`src/rtl/mvu_dispatch_pkg.sv`:
```
// mvu_dispatch_pkg: MVU job descriptor layout and dispatcher FSM states.
`default_nettype none

package mvu_dispatch_pkg;

  localparam int BCNTDWN = 29;
  localparam int BPREC   = 6;
  localparam int BBWADDR = 9;
  localparam int BBDADDR = 15;
  // Lane index field; wide enough to carry out-of-range indices so they can be flagged.
  localparam int BMVU    = 4;

  typedef struct packed {
    logic [BMVU-1:0]    mvu;
    logic [BCNTDWN-1:0] countdown;
    logic [BPREC-1:0]   wprec;
    logic [BPREC-1:0]   iprec;
    logic [BPREC-1:0]   oprec;
    logic [BBWADDR-1:0] wbase;
    logic [BBDADDR-1:0] ibase;
    logic [BBDADDR-1:0] obase;
  } mvu_job_t;

  typedef enum logic [0:0] {IDLE, ISSUE} disp_state_e;

endpackage

`default_nettype wire

```
`src/rtl/mvu_job_fifo.sv`:
```
// mvu_job_fifo: synchronous job descriptor FIFO with flush; flush overrides push and pop.
`default_nettype none

module mvu_job_fifo
  import mvu_dispatch_pkg::*;
#(
  parameter int DEPTH = 8
) (
  input  logic                     clk,
  input  logic                     rst,
  input  logic                     flush,
  input  logic                     push,
  input  mvu_job_t                 wdata,
  input  logic                     pop,
  output mvu_job_t                 rdata,
  output logic                     full,
  output logic                     empty,
  output logic [$clog2(DEPTH):0]   count
);

  localparam int AW = $clog2(DEPTH);

  mvu_job_t        mem [DEPTH];
  logic [AW-1:0]   wr_ptr;
  logic [AW-1:0]   rd_ptr;
  logic            do_push;
  logic            do_pop;

  assign full    = (count == (AW+1)'(DEPTH));
  assign empty   = (count == '0);
  assign do_push = push && !full && !flush;
  assign do_pop  = pop && !empty && !flush;
  assign rdata   = mem[rd_ptr];

  always_ff @(posedge clk) begin
    if (rst || flush) begin
      wr_ptr <= '0;
      rd_ptr <= '0;
      count  <= '0;
    end else begin
      if (do_push) wr_ptr <= wr_ptr + 1'b1;
      if (do_pop)  rd_ptr <= rd_ptr + 1'b1;
      case ({do_push, do_pop})
        2'b10:   count <= count + 1'b1;
        2'b01:   count <= count - 1'b1;
        default: count <= count;
      endcase
    end
  end

  always_ff @(posedge clk) begin
    if (do_push) mem[wr_ptr] <= wdata;
  end

endmodule

`default_nettype wire

```
`src/rtl/mvu_job_dispatcher.sv`:
```
// mvu_job_dispatcher: in-order MVU job issue to NMVU lanes with busy/err tracking.
// Optional per-lane timeout enabled by defining MVU_DISPATCH_TIMEOUT_EN.
`default_nettype none

module mvu_job_dispatcher
  import mvu_dispatch_pkg::*;
#(
  parameter int NMVU     = 1,
  parameter int DEPTH    = 8,
  parameter int BCNTW    = 16,
  parameter int TOMARGIN = 64
) (
  input  logic                      clk,
  input  logic                      rst,
  input  logic                      job_valid,
  output logic                      job_ready,
  input  mvu_job_t                  job,
  input  logic                      flush,
  input  logic [NMVU-1:0]           done,
  output logic [NMVU-1:0]           start,
  output logic [NMVU*BCNTDWN-1:0]   countdown,
  output logic [NMVU*BPREC-1:0]     wprecision,
  output logic [NMVU*BPREC-1:0]     iprecision,
  output logic [NMVU*BPREC-1:0]     oprecision,
  output logic [NMVU*BBWADDR-1:0]   wbaseaddr,
  output logic [NMVU*BBDADDR-1:0]   ibaseaddr,
  output logic [NMVU*BBDADDR-1:0]   obaseaddr,
  output logic [NMVU-1:0]           busy,
  output logic [$clog2(DEPTH):0]    q_count,
  output logic [BCNTW-1:0]          jobs_done,
  output logic [NMVU-1:0]           err
);

  mvu_job_t    head;
  logic        q_full;
  logic        q_empty;
  logic        pop;
  logic        issue;
  logic        head_bad;
  logic        head_busy;
  logic [NMVU-1:0] done_ok;
  disp_state_e state;
  disp_state_e state_nxt;

  logic [BCNTDWN-1:0] cd_q [NMVU];
  logic [BPREC-1:0]   wp_q [NMVU];
  logic [BPREC-1:0]   ip_q [NMVU];
  logic [BPREC-1:0]   op_q [NMVU];
  logic [BBWADDR-1:0] wb_q [NMVU];
  logic [BBDADDR-1:0] ib_q [NMVU];
  logic [BBDADDR-1:0] ob_q [NMVU];

  mvu_job_fifo #(.DEPTH(DEPTH)) u_fifo (
    .clk   (clk),
    .rst   (rst),
    .flush (flush),
    .push  (job_valid),
    .wdata (job),
    .pop   (pop),
    .rdata (head),
    .full  (q_full),
    .empty (q_empty),
    .count (q_count)
  );

  assign job_ready = !q_full;
  assign head_bad  = (int'(head.mvu) >= NMVU);
  // A done coinciding with its own start pulse cannot belong to that job.
  assign done_ok   = done & busy & ~start;

  always_comb begin
    head_busy = 1'b0;
    for (int i = 0; i < NMVU; i++) begin
      if (head.mvu == BMVU'(i)) head_busy = busy[i];
    end
  end

  always_ff @(posedge clk) begin
    if (rst) state <= IDLE;
    else     state <= state_nxt;
  end

  always_comb begin
    state_nxt = state;
    pop       = 1'b0;
    issue     = 1'b0;
    case (state)
      IDLE: begin
        if (!q_empty && !flush && !head_busy) state_nxt = ISSUE;
      end
      ISSUE: begin
        state_nxt = IDLE;
        if (!flush) begin
          pop   = 1'b1;
          issue = 1'b1;
        end
      end
      default: state_nxt = IDLE;
    endcase
  end

`ifdef MVU_DISPATCH_TIMEOUT_EN
  localparam int TOW = BCNTDWN + 1;
  logic [TOW-1:0] to_cnt [NMVU];
`endif

  always_ff @(posedge clk) begin
    if (rst) begin
      start     <= '0;
      busy      <= '0;
      err       <= '0;
      jobs_done <= '0;
      for (int i = 0; i < NMVU; i++) begin
        cd_q[i] <= '0;
        wp_q[i] <= '0;
        ip_q[i] <= '0;
        op_q[i] <= '0;
        wb_q[i] <= '0;
        ib_q[i] <= '0;
        ob_q[i] <= '0;
`ifdef MVU_DISPATCH_TIMEOUT_EN
        to_cnt[i] <= '0;
`endif
      end
    end else begin
      start     <= '0;
      jobs_done <= jobs_done + BCNTW'($countones(done_ok));
      if (issue && head_bad) err[0] <= 1'b1;
      for (int i = 0; i < NMVU; i++) begin
        if (done[i] && !done_ok[i]) err[i] <= 1'b1;
        if (issue && head.mvu == BMVU'(i)) begin
          cd_q[i]  <= head.countdown;
          wp_q[i]  <= head.wprec;
          ip_q[i]  <= head.iprec;
          op_q[i]  <= head.oprec;
          wb_q[i]  <= head.wbase;
          ib_q[i]  <= head.ibase;
          ob_q[i]  <= head.obase;
          start[i] <= 1'b1;
          busy[i]  <= 1'b1;
`ifdef MVU_DISPATCH_TIMEOUT_EN
          to_cnt[i] <= TOW'(head.countdown) + TOW'(TOMARGIN);
`endif
        end else if (done_ok[i]) begin
          busy[i] <= 1'b0;
        end
`ifdef MVU_DISPATCH_TIMEOUT_EN
        else if (busy[i]) begin
          if (to_cnt[i] <= TOW'(1)) begin
            busy[i]   <= 1'b0;
            err[i]    <= 1'b1;
            to_cnt[i] <= '0;
          end else begin
            to_cnt[i] <= to_cnt[i] - 1'b1;
          end
        end
`endif
      end
    end
  end

  for (genvar g = 0; g < NMVU; g++) begin : g_lane
    assign countdown [g*BCNTDWN +: BCNTDWN] = cd_q[g];
    assign wprecision[g*BPREC   +: BPREC]   = wp_q[g];
    assign iprecision[g*BPREC   +: BPREC]   = ip_q[g];
    assign oprecision[g*BPREC   +: BPREC]   = op_q[g];
    assign wbaseaddr [g*BBWADDR +: BBWADDR] = wb_q[g];
    assign ibaseaddr [g*BBDADDR +: BBDADDR] = ib_q[g];
    assign obaseaddr [g*BBDADDR +: BBDADDR] = ob_q[g];
  end

endmodule

`default_nettype wire

```
`config.mk`:
```
export PLATFORM = ihp-sg13g2
export DESIGN_NAME = mvu_job_dispatcher
export DESIGN_NICKNAME = d
export VERILOG_FILES = /design/src/rtl/mvu_dispatch_pkg.sv /design/src/rtl/mvu_job_fifo.sv /design/src/rtl/mvu_job_dispatcher.sv
export SDC_FILE = /design/constraint.sdc
export NUM_CORES = 1
export LEC_CHECK = 0
export ABC_AREA = 1
export BUFFER_PORTS_ARGS = -buffer_cell sg13g2_buf_2
export CORE_UTILIZATION = 45
export CTS_CLUSTER_SIZE = 8
export DETAILED_ROUTE_END_ITERATION = 10
export GPL_ROUTABILITY_DRIVEN = 0
export PLACE_DENSITY_LB_ADDON = 0.15
export SYNTH_ARGS = -nofsm -noshare
export SYNTH_HDL_FRONTEND = slang
export SYNTH_SLANG_ARGS = --single-unit
```
`constraint.sdc`:
```
create_clock -name clk -period 3.8 [get_ports clk]
set_input_delay 0.19 -clock clk [delete_from_list [all_inputs] [get_ports clk]]
set_output_delay 0.19 -clock clk [all_outputs]
set_load 0.02 [all_outputs]
```
==> results_dict.tcl, run 1 <==
set metrics [dict create \
    cts_tree "built" \
    clock_sinks 839 \
    core_area_um2 152500 \
    cts_buffer_depth 3 \
    area_growth_pct 23.05 \
    yosysMostFrequentCell "o21ai_1" \
    ys_ff_latch 839 \
    drtIter0Drc 1191 \
    outcome "finished, violations left" \
    path_max_fanout 8 \
    pwr-share-comb_pct 3.5 \
    p_int_w 0.01754 \
    maxSlewHeadroom_pct 59.02 \
    drive_gt1_share_pct 6.262 \
    grt.busiest_layer "Metal2" \
    cp.arrival_ps 2860 \
    violations "fanout limit" \
    skew_ps 10.34 \
    syn-cell-area_um2 69220 \
    yosysTopAreaCell "dfrbpq_1" \
    hp-class "in2reg" \
    diodes 0 \
    grt_use_metal2_pct 22.34 \
    clkTransAtPathRegs_ps 30 \
    synth_cell_types 23 \
    clockPowerShare_pct 36.4 \
    cts_inserted_buffers 122 \
    setup-violations-final 0 \
    antenna_found_initial 0 \
    worstSetupPathType "reg2reg" \
    fin_crit_sh_pct 69.60 \
    clock_latency_ps 360 \
    die_w_um 427.2 \
    wirelength_um 136900 \
    drv_fanout 1 \
    vias 31100 \
    grtUsagemetal3_pct 16.55 \
    power.density_nw_per_um2 243.4 \
    drv_cap 0 \
    synthFlopType "dfrbpq_1" \
    detail-route-antenna-nets 0 \
    cts-htree-levels 4 \
    synthTopCellsByArea "dfrbpq_1 (59%), o21ai_1 (14%), nand2_1 (7.5%)" \
    seq_area_frac_synth_pct 59.37 \
    synth_common_cells "o21ai_1 (1,105), dfrbpq_1 (839), nand2_1 (717)" \
    grt_pass1_vias 31970 \
    dpl_cell_area_um2 78310 \
    p_leak_nw 4641 \
    netlist_instances 4330 \
    share_seq_of_total_power_pct 60.1 \
    dieArea_um2 182500 \
    synth_top_area_share_pct 59.37 \
    switching_share_pct 15.37 \
    nNetsFinal 5806 \
    cts_resized 0 \
    endpoint_kind "flip-flop" \
    taps 0 \
    placementRows 103 \
    grt_start_max_net_pins 17 \
    tightest_slew_ps 1028 \
    hold_viol 0 \
    power_switching_w 0.003188 \
    tns_ps 0 \
    die_h_um 427.2 \
    dp_hpwl_um 103700 \
    io_buffers 204 \
    cts_root_buf "buf_16" \
    start_kind "flip-flop" \
    start_util_pct 45.39 \
    drtPass1Iterations 5 \
    required_ps 4020 \
    fmax_mhz 378.1 \
    routedWlPerCell_um 23.95 \
    use_metal4_pct 0.07548 \
    min_period_ps 2645 \
    grt_use_total_pct 9.624 \
    drc_errors 0 \
    syn_area_per_cell_um2 15.99 \
    slew_violations 0 \
    rsz0062_at_grt "false" \
    design_area_um2 85180 \
    via_per_inst 5.440 \
    peakVddDrop_mv 5.624 \
    yosysWarnings 1 \
    ios 205 \
    grt_overflow 0 \
    grt_pass1_wl_um 212700 \
]
[routing by layer]
layer / share of wire (%) / wire length (um) / vias up
Metal4: 1.6 / 2151 / 2
Metal3: 47 / 63900 / 341
Metal5: 0.018 / 24 / -
Metal2: 52 / 70870 / 13920
Metal1: - / - / 16840
[power by group through the flow]
stage          sequential, W  combinational, W  clock (W)
2_1_floorplan         0.0125          0.000484          0
3_3_place_gp          0.0126          0.000670          0
3_5_place_dp          0.0126          0.000677          0
4_1_cts               0.0125          0.000721    0.00763
5_1_grt               0.0125          0.000838    0.00793
6_report              0.0125          0.000730    0.00754
[path summary, 6_finish.rpt]
kind / start / end / slack, ps / depth (start not counted)
max reg2reg: flip-flop / wb_q[0][3]$_SDFFCE_PN0P_ / 1160 / 12
max: flip-flop / wb_q[0][3]$_SDFFCE_PN0P_ / 1160 / 12
min: job[52] / u_fifo.mem[7][52]$_DFFE_PP_ / 60 / 3
min reg2reg: u_fifo.mem[5][53]$_DFFE_PP_ / u_fifo.mem[5][53]$_DFFE_PP_ / 280 / 2
[sequential cells by signal (all words and copies together), names as in the netlist, 3 cells and up, named ones only]
name / cells
u_fifo.count: 4
wb_q: 9
u_fifo.rd_ptr: 3
ob_q: 15
u_fifo.wr_ptr: 3
op_q: 6
jobs_done: 16
cd_q: 29
wp_q: 6
u_fifo.mem: 720
ip_q: 6
ib_q: 15
[layout by cell type (no fill, tap or decap), types with 2 or more instances in the layout]
cell type      count
dfrbpq_1         839
nor3_2             4
nor3_1            21
buf_2            218
buf_16           129
buf_4              2
nor2b_1            4
nand2_1          717
nand2b_1         224
buf_1            460
dlygate4sd3_1     62
a22oi_1            2
a21oi_1          444
nor4_1             6
tiehi            839
nand3_1          126
nor2_1            63
inv_1            445
o21ai_1         1105
[cell families after synthesis]
logic type | share of synthesized area, %
AO/OA/AOI/OAI | 20.33
buffers and inverters | 6.914
flip-flops | 59.37
other | 0.01048
AND/OR/NAND/NOR | 13.37
[per-stage QoR]
step | setup slack (ps) | util (%) | std cells | hold slack [ps] | total power, W
6_report | 1155 | 55.86 | 5717 | 64.30 | 0.02074
5_1_grt | 760.8 | 55.86 | 5717 | 1.321 | 0.02125
4_1_cts | 1019 | 55.85 | 5716 | 2.194 | 0.02081
3_5_place_dp | 1028 | 51.35 | 5525 | 278.4 | 0.01323
3_3_place_gp | 1062 | 51.35 | 5525 | 274.4 | 0.01322
2_1_floorplan | 2136 | - | 5168 | 256.7 | 0.01300
[area by class of cell]
cell class                      instances  area, um2
Clock buffer                          129       5851
Timing Repair Buffer                  743       6381
Inverter                              445       2424
Clock inverter                          1      5.443
Fill cell                            8358      67310
Sequential cell                       839      41100
Multi-Input combinational cell       2721      23330
Tie cell                              839       6089
[worst max-delay path, stage by stage, from the launching register on]
cell and delay [ps]:
dfrbpq_1 170, buf_1 150, nor4_1 230, nand2b_1 90, nand3_1 60, nand3_1 120
nand2_1 130, nand2_1 90, nor2_1 780, buf_4 380, buf_2 180, o21ai_1 70
o21ai_1 50
[repair_timing]
item                      4_1_cts  5_1_grt
setup buffers                   0        0
hold buffers                   61        1
hold endpoints to repair       61        1
(Power assumes the default switching activity.)
==> run 2, diff against run 1 <==
==> constraint.sdc (replaced) <==
create_clock -name clk -period 2.7 [get_ports clk]
set_input_delay 0.135 -clock clk [delete_from_list [all_inputs] [get_ports clk]]
set_output_delay 0.135 -clock clk [all_outputs]
set_load 0.02 [all_outputs]
==> run 2 against run 1 <==
  * The run still ends with fanout limit unresolved
  * Combinational power grew 41%
  * Critical path depth unchanged
  * Global-route usage is essentially flat
  * Sequential power up 40%
  * Register-to-register slack got worse by 720 ps
  * Core utilization up 0.19 points
  * Via count grew 0.25%
  * Setup slack got worse by 720 ps
  * Total power rose by 41%
  * First-iteration DRC count increased by 13%
  * Hold slack better by 23 ps
  * Critical endpoint is now u_fifo.mem[0][7]$_DFFE_PP_
  * Largest cell class unchanged
==> results_dict.tcl, run 2 (synthesis gave the netlist of run 1 again) <==
set metrics [dict create \
    largestRegisters "u_fifo.mem: 720 flops, cd_q: 29 flops, jobs_done: 16 flops" \
    tns_ps 0 \
    metal4_length_um 2137 \
    clock_latency_ps 360 \
    cts_inserted_buffers 122 \
    placementRows 103 \
    whs_path_depth 4 \
    wl_metal3_um 63170 \
    finalWorstSetupSlack_ps 433.6 \
    cts_buffer_depth 3 \
    drc_errors 0 \
    worstSetupPathType "reg2reg" \
    grt_start_max_net_pins 17 \
    grt_overflow 0 \
    grt_pass1_vias 31690 \
    final_cell_mix "o21ai_1 (1,105), dfrbpq_1 (839), tiehi (839)" \
    rr_worst_depth 12 \
    antenna_found_initial 2 \
    outcome "finished, violations left" \
    wirelength_um 137000 \
    nNetsFinal 5824 \
    final_common_cell "o21ai_1" \
    grt_pass1_wl_um 212900 \
    violations "fanout limit" \
    via_per_inst 5.436 \
    drtPass1Iterations 4 \
    regArea_um2 41100 \
    start_util_pct 45.39 \
    path_max_fanout 8 \
    clkTransAtPathRegs_ps 30 \
    ios 205 \
    cts-htree-levels 4 \
    reg2reg_slack_ps 430 \
    hp-class "in2reg" \
    rsz0062_at_grt "false" \
    required_ps 2920 \
    drtIter0Drc 1342 \
    dieArea_um2 182500 \
    io_buffers 204 \
    multi_input_area_um2 23330 \
    peakVddDrop_mv 14.06 \
    skew_ps 13.67 \
    largest_reg_flops 720 \
    fmax_mhz 441.2 \
    post-cts-setup-buffer-count 0 \
    critPathSlowestCell "nand2_1" \
    clock_sinks 839 \
    nFillCells 8363 \
    regToRegEndpoint "u_fifo.mem[0][7]$_DFFE_PP_" \
    cts_tree "built" \
    endpoint_kind "flip-flop" \
    dp_hpwl_um 104500 \
    wl_metal2_um 71640 \
    die_w_um 427.2 \
    area_growth_pct 23.47 \
    maxSlewHeadroom_pct 78.76 \
    min-delay-start "flush" \
    min_to "u_fifo.count[2]$_SDFFE_PP0P_" \
    min_period_ps 2266 \
    diodes 0 \
    routedWlPerCell_um 23.89 \
    post-place-ws_ps 400.8 \
    cts_root_buf "buf_16" \
    core_area_um2 152500 \
    drv_cap 0 \
    die_h_um 427.2 \
    reg2reg_from "u_fifo.count[0]$_SDFFE_PP0P_" \
    crit_chain "inv_1 -> nand3_1 -> nand2b_1 -> nand2_1 -> nor2_1 -> inv_1 -> nor2_1 -> nand2_1 -> buf_2 -> buf_1 -> buf_1 -> o21ai_1" \
    tightest_slew_ps 532.6 \
    setup-violations-final 0 \
    fin_crit_sh_pct 83.94 \
    hold_viol 0 \
    cp.arrival_ps 2480 \
    drive_gt1_share_pct 6.643 \
    slew_violations 0 \
    largest_register "u_fifo.mem" \
    p_leak_nw 4624 \
    detail-route-antenna-nets 0 \
    start_kind "flip-flop" \
    worst_path_largest_cell_delay_ps 520 \
    vias 31180 \
    drv_fanout 1 \
    power.density_nw_per_um2 340.9 \
    taps 0 \
    grt_use_total_pct 9.637 \
]
run 2: worst max-delay path: cells and delay by family (launching register included):
family | cells | cell delay [ps]
compound gates | 1 | 120
flops | 1 | 240
simple gates | 6 | 1080
buf+inv | 5 | 680
run 2: area by class of cell:
cell class                      count  area share, %
Clock inverter                      1       0.006368
Multi-Input combinational cell   2721          27.29
Clock buffer                      129          6.846
Timing Repair Buffer              761          7.805
Sequential cell                   839          48.09
Inverter                          445          2.836
Tie cell                          839          7.124
run 2: worst max path at each step:
stage / endpoint / cells past startpoint / startpoint / slack [ps]
floorplan: jobs_done[15]$_SDFF_PP0_ / 12 / busy$_SDFFE_PP0P_ / 1040
detailed placement: u_fifo.mem[0][7]$_DFFE_PP_ / 12 / u_fifo.count[0]$_SDFFE_PP0P_ / 400
global placement: u_fifo.mem[4][31]$_DFFE_PP_ / 12 / u_fifo.count[0]$_SDFFE_PP0P_ / 470
global route: u_fifo.mem[0][7]$_DFFE_PP_ / 12 / u_fifo.count[0]$_SDFFE_PP0P_ / 130
finish: u_fifo.mem[0][7]$_DFFE_PP_ / 12 / u_fifo.count[0]$_SDFFE_PP0P_ / 430
CTS: u_fifo.mem[0][7]$_DFFE_PP_ / 12 / u_fifo.count[0]$_SDFFE_PP0P_ / 390
run 2: per-layer routing:
metal   share of wire (%)  up-vias  global-route usage, %
Metal1                  -    16880                      -
Metal2                 52    13910                  22.69
Metal3                 46      387                  16.38
Metal4                1.6        4                      0
Metal5              0.026        -                      0
run 2: what timing repair did:
item                      CTS  global route
resized for setup           0             0
hold buffers               64             0
hold endpoints to repair   65             0
run 2: per-stage QoR:
step	area [um2]	hold WS [ps]	utilization [%]	total power (W)	instances
after CTS	85470	11.24	56.05	0.02925	5735
after detailed placement	78570	278.7	51.52	0.01862	5541
final	85470	87.21	56.05	0.02914	5735
after global placement	78560	274.8	51.52	0.01861	5540
after global routing	85470	15.78	56.05	0.02987	5735
after floorplan	75310	234.4	-	0.01830	5168
run 2: power breakdown:
part	internal [W]	switching, W
clock network	0.00693	0.00364
registers	0.0174	0.000168
logic	0.000400	0.000630
